--- src/rtl/dm_store_buf.sv ---
// Two-entry store buffer between the pipeline and data memory. It encodes
// SW/SH/SB into lane-aligned beats, drains them in order and flags load hazards.
module dm_store_buf (
   input  logic        clk,
   input  logic        reset,
   input  logic        st_valid,
   output logic        st_ready,
   input  logic [31:0] st_addr,
   input  logic [31:0] st_data,
   input  logic [1:0]  storeOp,
   output logic        misalign,
   output logic        mem_valid,
   input  logic        mem_ready,
   output logic [31:0] mem_addr,
   output logic [31:0] mem_wdata,
   output logic [3:0]  mem_be,
   input  logic [31:0] ld_addr,
   output logic        ld_hit,
   output logic        empty
);

   // Handshakes: a transfer happens on a rising edge where valid && ready;
   // valid never depends on ready, and payload holds while valid && !ready.

   logic [29:0] ent_addr [2];
   logic [31:0] ent_data [2];
   logic [3:0]  ent_be   [2];
   logic        wr_ptr;
   logic        rd_ptr;
   logic        nxt_ptr;
   logic [1:0]  count;

   logic        bad;
   logic [3:0]  enc_be;
   logic [31:0] enc_data;
   logic        accept;
   logic        push;
   logic        pop;
   logic        unused_ld_low;

   always_comb begin
      bad      = 1'b0;
      enc_be   = 4'b0000;
      enc_data = 32'h0;
      case (storeOp)
         2'b00: begin
            bad      = (st_addr[1:0] != 2'b00);
            enc_be   = 4'b1111;
            enc_data = st_data;
         end
         2'b01: begin
            bad      = st_addr[0];
            enc_be   = st_addr[1] ? 4'b1100 : 4'b0011;
            enc_data = {2{st_data[15:0]}};
         end
         2'b10: begin
            enc_be   = 4'b0001 << st_addr[1:0];
            enc_data = {4{st_data[7:0]}};
         end
         default: bad = 1'b1;
      endcase
   end

   assign st_ready  = (count != 2'd2);
   assign accept    = st_valid && st_ready;
   assign push      = accept && !bad;
   assign mem_valid = (count != 2'd0);
   assign pop       = mem_valid && mem_ready;
   assign empty     = (count == 2'd0);
   assign nxt_ptr   = rd_ptr ^ 1'b1;

   always_ff @(posedge clk) begin
      if (!reset) begin
         count    <= 2'd0;
         wr_ptr   <= 1'b0;
         rd_ptr   <= 1'b0;
         misalign <= 1'b0;
      end else begin
         misalign <= accept && bad;
         if (push) wr_ptr <= ~wr_ptr;
         if (pop)  rd_ptr <= ~rd_ptr;
         case ({push, pop})
            2'b10:   count <= count + 2'd1;
            2'b01:   count <= count - 2'd1;
            default: count <= count;
         endcase
      end
   end

   // Payload storage needs no reset: count alone decides what is valid.
   always_ff @(posedge clk) begin
      if (reset && push) begin
         ent_addr[wr_ptr] <= st_addr[31:2];
         ent_data[wr_ptr] <= enc_data;
         ent_be[wr_ptr]   <= enc_be;
      end
   end

   assign mem_addr  = mem_valid ? {ent_addr[rd_ptr], 2'b00} : 32'h0;
   assign mem_wdata = mem_valid ? ent_data[rd_ptr] : 32'h0;
   assign mem_be    = mem_valid ? ent_be[rd_ptr] : 4'b0000;

   // Only the word index matters for a hazard; byte offset bits are ignored.
   assign ld_hit = ((count != 2'd0) && (ent_addr[rd_ptr]  == ld_addr[31:2])) ||
                   ((count == 2'd2) && (ent_addr[nxt_ptr] == ld_addr[31:2]));
   assign unused_ld_low = ^ld_addr[1:0];

endmodule
--- config.mk ---
export PLATFORM = asap7
export DESIGN_NAME = dm_store_buf
export DESIGN_NICKNAME = d
export VERILOG_FILES = /design/src/rtl/dm_store_buf.sv
export SDC_FILE = /design/constraint.sdc
export NUM_CORES = 1
export LEC_CHECK = 0
export ABC_AREA = 1
export BUFFER_PORTS_ARGS = -buffer_cell BUFx2_ASAP7_75t_R
export CAP_MARGIN = 20
export CORE_UTILIZATION = 40
export CORNER = WC
export DETAILED_ROUTE_END_ITERATION = 10
export PLACE_DENSITY = 0.57
export SLEW_MARGIN = 10
export SYNTH_ARGS = -nofsm -noshare
export SYNTH_HDL_FRONTEND = slang
export SYNTH_SLANG_ARGS = --single-unit
--- constraint.sdc ---
# times in ps, capacitances in fF
create_clock -name clk -period 610 [get_ports clk]
set_clock_uncertainty 15 [all_clocks]
set_input_delay 0 -clock clk [delete_from_list [all_inputs] [get_ports clk]]
set_output_delay 0 -clock clk [all_outputs]
set_load 10 [all_outputs]
==> results of run 1 <==
## through the flow
stage          setup slack (ps)  area [µm²]  cells  hold WS (ps)  setup TNS [ps]
2_1_floorplan               106         142   1330         -11.1               0
3_3_place_gp               77.2         155   1583          28.8               0
3_5_place_dp               78.0         155   1583          29.2               0
4_1_cts                   0.605         187   1923         0.425               0
5_1_grt                   -24.9         188   1933        0.0764           -24.9
6_report                   1.87         188   1933          6.24               0
## Yosys cell counts
cell type / count
NAND2x1: 257
NOR2x1: 231
INVx1: 198
AO21x1: 139
DFFHQNx1: 138
AOI21x1: 102
OA21x2: 82
BUFx2: 46
OAI21x1: 34
AND3x1: 25
BUFx3: 17
AND2x2: 15
AO22x1: 8
OA211x2: 8
BUFx4f: 7
NAND3x1: 7
BUFx12f: 2
BUFx6f: 2
NAND2x2: 2
NOR3x1: 2
AO21x2: 1
INVx2: 1
INVx3: 1
NOR2x2: 1
OR3x1: 1
OR4x1: 1
TIELOx1: 1
## registers in the layout (all words and copies together) (netlist names), named ones only
name      flops
ent_data     64
ent_addr     60
ent_be        8
count         2
misalign      1
rd_ptr        1
wr_ptr        1
## worst max path at each step
stage                                      endpoint             startpoint  slack (ps)
after floorplan           ent_data[0][29]$_DFFE_PP_  count[0]$_SDFFE_PN0P_         106
after global placement                       ld_hit              flip-flop          77
after detailed placement                     ld_hit              flip-flop          78
after CTS                                    ld_hit              flip-flop         0.6
after global routing                         ld_hit    rd_ptr$_SDFFE_PN0P_         -25
final                                        ld_hit              flip-flop           2
## tightest hold or removal path, cell delays in order
cell and delay, ps:
BUFx2 23, BUFx2 26, BUFx2 26, AO22x1 34, BUFx2 31, AO21x1 29
## layout make-up
cell class | count | area share [%]
clock buffer | 23 | 2.87
tap | 138 | 2.14
inverter | 200 | 4.79
clock inverter | 9 | 0.953
tie | 2 | 0.0465
sequential | 138 | 21.4
timing repair buffer | 506 | 21.4
timing repair inverter | 1 | 0.0465
multi-input combinational | 916 | 46.4
## power by group through the flow
stage	clock network, mW	registers [mW]	logic [mW]
after floorplan	0	0.347	0.306
after global routing	0.265	0.349	0.413
after CTS	0.257	0.345	0.393
final	0.255	0.345	0.394
after global placement	0	0.351	0.354
after detailed placement	0	0.352	0.356
## repair_timing
item                                   CTS  global route
pin swaps                                2             0
setup buffers                           12             0
endpoints found under the hold margin  138             9
setup endpoints to repair               37            37
hold buffers                           292            10
cloned                                   4             0
resized for setup                       41             6
## cells by family after synthesis
kind of cell,share of synthesized area [%]
buffers and inverters,10.7
AOI/OAI and AO/OA,27.0
DFF,28.3
and+or+nand+nor,33.9
other,0.0307
## metal layers
metal | routed length (µm) | vias up | share of wire (%) | global-route usage, %
M1 | - | 5054 | - | -
M2 | 1380 | 6538 | 38 | 22.1
M3 | 1860 | 574 | 51 | 22.2
M4 | 302 | 109 | 8.2 | 2.75
M5 | 123 | 0 | 3.4 | 2.92
M6 | 0 | 0 | 0 | 0
M7 | 0 | - | 0 | 0
==> impl_metrics.tcl, run 1 <==
set metrics [dict create \
    tightest_slew_ps 259 \
    yosys.area.top_type "DFFHQNx1" \
    vias_per_cell 6.35 \
    maxSlewHeadroom_pct 19.1 \
    num_vias 12300 \
    diodes 0 \
    p_sw_mw 0.366 \
    crit_chain "BUFx3, INVx4, NAND2x1, AOI21x1, NOR2x1, NAND2x1, NOR2x1, NAND2x1, NOR2x1, NAND2x1, NAND2x1, BUFx6f" \
    crit_type "flip-flop to output port" \
    cts.path.max_buffers 2 \
    r2r_setup_slack_ps 28 \
    hold_violations 0 \
    r2r-end "ent_addr[0][13]$_DFFE_PP_" \
    min_period_ps 608 \
    cp-end-kind "output port" \
    cp_top_family "simple AND/OR/NAND/NOR gates" \
    fin_util_pct 53.7 \
    p_per_area_nw_per_um2 5290 \
    grt_pass1_vias 11800 \
    ios 175 \
    synth_top_area_share_pct 28.3 \
    multi_input_area_um2 87.2 \
    ant_nets 0 \
    nFillCells 1995 \
    ys_ff_latch 138 \
    worstHoldEndpoint "ent_data[0][18]$_DFFE_PP_" \
    port_buffers 170 \
    ys_warn_count 1 \
    wl_per_cell_um 1.90 \
    seqCellArea_um2 40.3 \
    cap_violations 0 \
    synthTopCellsByArea "DFFHQNx1, NAND2x1, NOR2x1" \
    area_delta_synth_final_pct 32.2 \
    cp_max_fo 11 \
    syn_avg_cell_area_um2 0.107 \
    clk_pin_slew_worst_paths_ps 24 \
    cts_tree "done" \
    switching_share_pct 36.8 \
    rsz0062_at_grt "true" \
    arrival_ps 593 \
    h-tree-depth 4 \
    drc 0 \
    synth_area_um2 142 \
    comb_power_share_pct 39.6 \
    worst-endpoint-required_ps 595 \
    fmax_ghz 1.64 \
    ir_drop_uv 1990 \
    maxSlewViolCount 0 \
    dieArea_um2 435 \
    p_int_mw 0.626 \
    chipHeight_um 20.9 \
    cts.sinks 138 \
    dr.first_iter.drc_count 135 \
    r2r_cells 10 \
    hold-path-cell-count 6 \
    core_um2 350 \
    routabilityCongestion 0.556 \
    cpMaxStageDelayCell "DFFHQNx3" \
    worstHoldPathType "input pin to flip-flop" \
    cpMostUsedCell "NAND2x1" \
    synth.distinct_cells 27 \
    grt_pass1_wl_um 5690 \
    power_mw 0.994 \
    grt.total_usage_pct 10.3 \
    setup_viol 0 \
    status "finished, final reports clean" \
    r2r-start "count[1]$_SDFFE_PN0P_" \
    insertion_delay_ps 128 \
    cts-root-buf "BUFx4" \
    num_rows 69 \
    grt_max_degree 83 \
    layout_common_cells "BUFx2, NAND2x1, NOR2x1, INVx1, AO21x1" \
    die_x_um 20.9 \
    grt.overflow.total 0 \
    postSynthCellCount 1329 \
    first_pass_iters 3 \
    yosysSeqAreaShare_pct 28.3 \
    cp-start-kind "flip-flop" \
    min_from "st_data[18]" \
    max_stage_delay_ps 140 \
    drive_gt1_share_pct 36.9 \
    post-route-period-util_pct 99.7 \
    p_clk_share_pct 25.7 \
    sequentialPowerShare_pct 34.7 \
    final_common_cell "BUFx2" \
    crit_cells 12 \
    numCtsBuffers 17 \
    dpl.hpwl_um 2410 \
    leakagePower_nw 2380 \
    layout.nets 1884 \
    initial_utilization_pct 40.6 \
    wl_um 3660 \
    path_buf_inv 3 \
]
Power figures use the tool's default switching activity.
==> run 2: changes to the inputs <==
==> constraint.sdc (replaced) <==
# times in ps, capacitances in fF
create_clock -name clk -period 660 [get_ports clk]
set_clock_uncertainty 15 [all_clocks]
set_input_delay 0 -clock clk [delete_from_list [all_inputs] [get_ports clk]]
set_output_delay 0 -clock clk [all_outputs]
set_load 10 [all_outputs]
==> run 2 against run 1 <==
  * Setup slack improved by 24 ps
  * Sequential share of layout area is 0.46 points higher
  * Utilization fell by 1.1 points
  * Non-clock buffer count down 19
  * Sequential power down 7.5%
  * Critical path type unchanged
  * Largest power group unchanged
  * Highest routed layer unchanged
==> impl_metrics.tcl, run 2 (synthesis gave the netlist of run 1 again) <==
set metrics [dict create \
    r2r_setup_slack_ps 50 \
    cts.sinks 138 \
    wl_um 3600 \
    h-tree-depth 4 \
    core_um2 350 \
    hold_violations 0 \
    switching_share_pct 36.9 \
    cp_max_fo 10 \
    leakagePower_nw 2270 \
    cts.path.max_buffers 2 \
    drive_gt1_share_pct 35.9 \
    cap_violations 0 \
    largestRegisters "ent_data: 64 flops, ent_addr: 60 flops, ent_be: 8 flops" \
    grt_pass1_vias 11500 \
    fmax_ghz 1.58 \
    fin_cells 1914 \
    p_sw_mw 0.337 \
    die_x_um 20.9 \
    num_rows 69 \
    grt_max_degree 67 \
    rsz0062_at_grt "false" \
    min_period_ps 634 \
    worstHoldPathType "input pin to flip-flop" \
    tightest_slew_ps 229 \
    setup_viol 0 \
    insertion_delay_ps 128 \
    grt.total_usage_pct 10.1 \
    dpl.cell_count 1584 \
    p_clk_share_pct 26.1 \
    r2r_cells 10 \
    r2r-start "count[0]$_SDFFE_PN0P_" \
    dr.first_iter.drc_count 190 \
    initial_utilization_pct 40.6 \
    wl_per_cell_um 1.88 \
    status "finished, final reports clean" \
    drc 0 \
    max_stage_delay_ps 138 \
    first_pass_iters 4 \
    vias_per_cell 6.34 \
    area_delta_synth_final_pct 29.4 \
    cts_tree "done" \
    diodes 0 \
    comb_power_share_pct 38.9 \
    post-route-period-util_pct 96.1 \
    num_vias 12100 \
    ant_nets 0 \
    cpMostUsedCell "NAND2x1" \
    crit_type "flip-flop to output port" \
    ios 175 \
    r2r-end "ent_addr[1][18]$_DFFE_PP_" \
    sequentialPowerShare_pct 35.0 \
    layout.nets 1865 \
    numCtsBuffers 17 \
    cpMaxStageDelayCell "DFFHQNx3" \
    grt.overflow.total 0 \
    maxSlewHeadroom_pct 28.4 \
    p_per_area_nw_per_um2 4950 \
    grt_pass1_wl_um 5590 \
    cts-root-buf "BUFx4" \
    layout_common_cells "BUFx2, NAND2x1, NOR2x1, INVx1, AO21x1" \
    final_cell_area_um2 184 \
    clk_pin_slew_worst_paths_ps 26 \
    worstHoldEndpoint "ent_data[1][20]$_DFFE_PP_" \
    cp-start-kind "flip-flop" \
    dieArea_um2 435 \
    routabilityCongestion 0.554 \
    finalSetupTns_ps 0 \
    ir_drop_uv 2030 \
    dpl.hpwl_um 2460 \
    final_common_cell "BUFx2" \
    hold-path-cell-count 6 \
    chipHeight_um 20.9 \
    p_int_mw 0.573 \
    place_area_um2 154 \
    largest_reg_flops 64 \
    port_buffers 170 \
    max_flop_register "ent_data" \
    nFillCells 2013 \
    min_from "st_data[20]" \
    maxSlewViolCount 0 \
    crit_chain "BUFx2, INVx4, NAND2x1, AOI21x1, NOR2x1, NAND2x1, NOR2x1, NAND2x1, NOR2x1, NAND2x1, NAND2x1, BUFx3" \
    arrival_ps 619 \
    cp-end-kind "output port" \
    power_mw 0.911 \
    worst-endpoint-required_ps 645 \
]
run 2: cell count changes in the layout (fill, tap and decap cells not counted), sizes merged:
cell | before | now
CKINVDC | 4 | 3
BUF | 529 | 510
INV | 206 | 207
run 2: worst max-delay path by stage:
stage,startpoint,endpoint,slack [ps],cells past startpoint
2_1_floorplan,count[0]$_SDFFE_PN0P_,ent_data[0][29]$_DFFE_PP_,156,8
3_3_place_gp,flip-flop,ld_hit,88,12
3_5_place_dp,flip-flop,ld_hit,85,12
4_1_cts,rd_ptr$_SDFFE_PN0P_,ld_hit,3,11
5_1_grt,flip-flop,ld_hit,6,11
6_report,flip-flop,ld_hit,26,12
run 2: layout make-up:
type,instances,area [µm²],area share [%]
clock buffers,23,5.39,2.93
repair buffers,487,36.8,20.0
tie cells,2,0.0875,0.0475
repair inverters,1,0.0875,0.0475
multi-input cells,916,86.8,47.1
flip-flops and latches,138,40.3,21.9
clock inverters,9,1.63,0.887
inverters,200,9.01,4.89
well taps,138,4.02,2.19
run 2: repair_timing:
action / CTS / global route
setup buffers: 1 / 4
gates cloned: 0 / 1
hold buffers: 291 / 1
setup endpoints to repair: 1 / 1
pin swaps: 0 / 1
hold endpoints to repair: 138 / 1
gates resized for setup: 12 / 13
run 2: metal layers:
metal / track usage, % / vias to the layer above / routed length (µm)
M4: 2.94 / 108 / 266
M7: 0 / - / 0
M1: - / 5016 / -
M6: 0 / 0 / 0
M2: 22.0 / 6496 / 1390
M5: 2.44 / 0 / 111
M3: 21.3 / 524 / 1840
run 2: through the flow:
| step | utilization (%) | setup slack (ps) | hold WS (ps) |
|---|---|---|---|
| after floorplan | - | 156 | -11.1 |
| after global placement | 44.1 | 88.1 | 28.8 |
| after detailed placement | 44.1 | 84.9 | 28.8 |
| after CTS | 52.3 | 2.61 | 0.607 |
| after global routing | 52.6 | 5.55 | 0.564 |
| final | 52.6 | 25.8 | 7.20 |
run 2: critical path: cells and delay by family, from the launching register on:
kind / cells / cell delay, ps
AO/OA/AOI/OAI: 1 / 22
buffers and inverters: 3 / 135
flip-flops: 1 / 138
AND/OR/NAND/NOR: 8 / 189
run 2: power groups by stage:
stage | Sequential, mW | Combinational (mW) | Clock (mW)
final | 0.319 | 0.355 | 0.238
after global routing | 0.322 | 0.373 | 0.247
after CTS | 0.319 | 0.353 | 0.239
after detailed placement | 0.326 | 0.328 | 0
after global placement | 0.325 | 0.327 | 0
after floorplan | 0.321 | 0.283 | 0
==> run 3: changes to the inputs <==
--- a/config.mk
+++ b/config.mk
@@ -11,7 +11,7 @@
 export CORE_UTILIZATION = 40
 export CORNER = WC
 export DETAILED_ROUTE_END_ITERATION = 10
-export PLACE_DENSITY = 0.57
+export PLACE_DENSITY = 0.59
 export SLEW_MARGIN = 10
 export SYNTH_ARGS = -nofsm -noshare
 export SYNTH_HDL_FRONTEND = slang
==> constraint.sdc (replaced) <==
# times in ps, capacitances in fF
create_clock -name clk -period 543 [get_ports clk]
set_clock_uncertainty 15 [all_clocks]
set_input_delay 0 -clock clk [delete_from_list [all_inputs] [get_ports clk]]
set_output_delay 0 -clock clk [all_outputs]
set_load 10 [all_outputs]
==> run 3 against run 2 <==
  * The flow now finishes with violations (setup timing)
  * Global-route usage increased by 0.38 points
  * Wire length increased by 4.4%
  * Design area increased by 3.2%
  * Register-to-register slack got worse by 30 ps
  * Clock-buffer cell count decreased by 1
  * Non-clock buffer count increased by 23
  * Clock power increased by 2%
  * Hold slack improved by 2.4 ps
  * First-iteration DRC count decreased by 34%
  * Cell count increased by 1.1%
  * Setup slack got worse by 87 ps
  * Largest cell class unchanged
==> impl_metrics.tcl, run 3 (synthesis gave the netlist of run 1 again) <==
set metrics [dict create \
    status "finished, violations left" \
    violations "setup timing" \
    cp-end-kind "output port" \
    post-route-period-util_pct 111 \
    hold_violations 0 \
    cp-start-kind "flip-flop" \
    first_pass_iters 4 \
    wl_m4_um 330 \
    diodes 0 \
    crit_chain "BUFx6f, BUFx16f, AND2x2, OAI21x1, NAND2x1, NAND2x1, NOR2x1, NAND2x1, NOR2x1, NAND2x1, NAND2x1, BUFx6f" \
    hold_slack_ps 9.63 \
    worstHoldPathType "input pin to flip-flop" \
    wl_per_cell_um 1.94 \
    p_per_area_nw_per_um2 5740 \
    drc 0 \
    arrival_ps 589 \
    clk_pin_slew_worst_paths_ps 25 \
    chipHeight_um 20.9 \
    cp_top_family "simple AND/OR/NAND/NOR gates" \
    final_common_cell "BUFx2" \
    startpoint "rd_ptr$_SDFFE_PN0P_" \
    port_buffers 170 \
    num_vias 12300 \
    cp_max_fo 6 \
    routabilityCongestion 0.572 \
    core_um2 350 \
    ir_drop_uv 1900 \
    cpMostUsedCell "NAND2x1" \
    r2r-start "count[0]$_SDFFE_PN0P_" \
    ant_nets 0 \
    setup_viol 1 \
    fin_ws_ps -61.0 \
    ios 175 \
    cts.sinks 138 \
    layout_common_cells "BUFx2, NAND2x1, NOR2x1, INVx1, AO21x1" \
    tightest_slew_ps 228 \
    cts.path.max_buffers 2 \
    cts_tree "done" \
    wl_um 3760 \
    crit_type "flip-flop to output port" \
    area_delta_synth_final_pct 33.6 \
    min_from "storeOp[1]" \
    cpMaxStageDelayCell "DFFHQNx3" \
    leakagePower_nw 2500 \
    fmax_ghz 1.66 \
    dr.first_iter.drc_count 126 \
    die_x_um 20.9 \
    drive_gt1_share_pct 37.3 \
    min_period_ps 604 \
    grt.total_usage_pct 10.4 \
    worst-endpoint-required_ps 528 \
    dpl.cell_count 1588 \
    path_buf_inv 3 \
    h-tree-depth 4 \
    grt_max_degree 61 \
    dpl.hpwl_um 2410 \
    max_flop_register "ent_data" \
    largest_reg_flops 64 \
    sequentialPowerShare_pct 35.7 \
    layout.nets 1887 \
    fin_cells 1936 \
    max_stage_delay_ps 129 \
    maxSlewHeadroom_pct 28.6 \
    comb_power_share_pct 42.1 \
    numCtsBuffers 17 \
    p_clk_share_pct 22.2 \
    fin_util_pct 54.3 \
    maxSlewViolCount 0 \
    p_sw_mw 0.410 \
    wl_m3_um 1910 \
    grt_pass1_wl_um 5750 \
    dieArea_um2 435 \
    finalSetupTns_ps -61.0 \
    insertion_delay_ps 126 \
    m2_length_um 1410 \
    grt.overflow.total 0 \
    p_int_mw 0.677 \
    rsz0062_at_grt "true" \
    grt_pass1_vias 11800 \
    vias_per_cell 6.38 \
    num_rows 69 \
    cap_violations 0 \
    largestRegisters "ent_data: 64 flops, ent_addr: 60 flops, ent_be: 8 flops" \
    switching_share_pct 37.6 \
    initial_utilization_pct 40.6 \
    cts-root-buf "BUFx4" \
    preCtsSetupSlack_ps 38.3 \
]
==> run 3: changes by cell type in the layout (fill, tap and decap cells not counted), sizes merged <==
cell     before  now
BUF         510  532
CKINVDC       3    1
INV         207  209
==> run 3: worst reg2reg max path: stages (launching register included) <==
cell	delay, ps
DFFHQNx1	92
BUFx3	43
NAND2x2	27
AND2x2	36
BUFx2	32
NAND2x2	24
OR3x1	61
BUFx8	71
NOR2x1	45
BUFx2	33
AO21x1	24
==> run 3: power groups by stage <==
| stage | Sequential, mW | Combinational (mW) | Clock, mW |
|---|---|---|---|
| 3_5_place_dp | 0.395 | 0.399 | 0 |
| 4_1_cts | 0.388 | 0.444 | 0.245 |
| 2_1_floorplan | 0.390 | 0.344 | 0 |
| 5_1_grt | 0.393 | 0.480 | 0.253 |
| 6_report | 0.390 | 0.459 | 0.242 |
| 3_3_place_gp | 0.395 | 0.398 | 0 |
==> run 3: through the flow <==
| step | power [mW] | cell area [µm²] |
|---|---|---|
| global placement | 0.793 | 155 |
| CTS | 1.08 | 186 |
| floorplan | 0.734 | 142 |
| detailed placement | 0.795 | 155 |
| global route | 1.13 | 190 |
| finish | 1.09 | 190 |
==> run 3: layout make-up <==
class | instances | area (µm²)
Multi-Input combinational cell | 916 | 87.7
Fill cell | 1904 | 160
Tie cell | 2 | 0.0875
Clock buffer | 22 | 4.30
Timing Repair Buffer | 510 | 43.5
Tap cell | 138 | 4.02
Clock inverter | 10 | 1.17
Inverter | 200 | 8.97
Sequential cell | 138 | 40.3
==> run 3: worst paths after layout <==
| path | cells past startpoint | slack [ps] | endpoint |
|---|---|---|---|
| hold reg to reg | 2 | 82 | ent_data[0][15]$_DFFE_PP_ |
| hold / removal | 6 | 10 | ent_be[0][2]$_DFFE_PP_ |
| setup / recovery | 12 | -61 | ld_hit |
| setup reg to reg | 10 | 20 | ent_data[0][9]$_DFFE_PP_ |
==> run 3: timing repair <==
item | CTS | global route
resized for setup | 84 | 85
setup endpoints to repair | 64 | 84
setup buffers | 4 | 5
cloned | 8 | 4
hold endpoints to repair | 138 | 2
pin swaps | 7 | 14
hold buffers | 293 | 2
==> run 3: layer usage <==
metal  share of wire (%)  track usage [%]
M6                     0                0
M3                    51             22.3
M4                   8.8             3.07
M2                    37             22.6
M7                     0                0
M5                   2.9             2.55
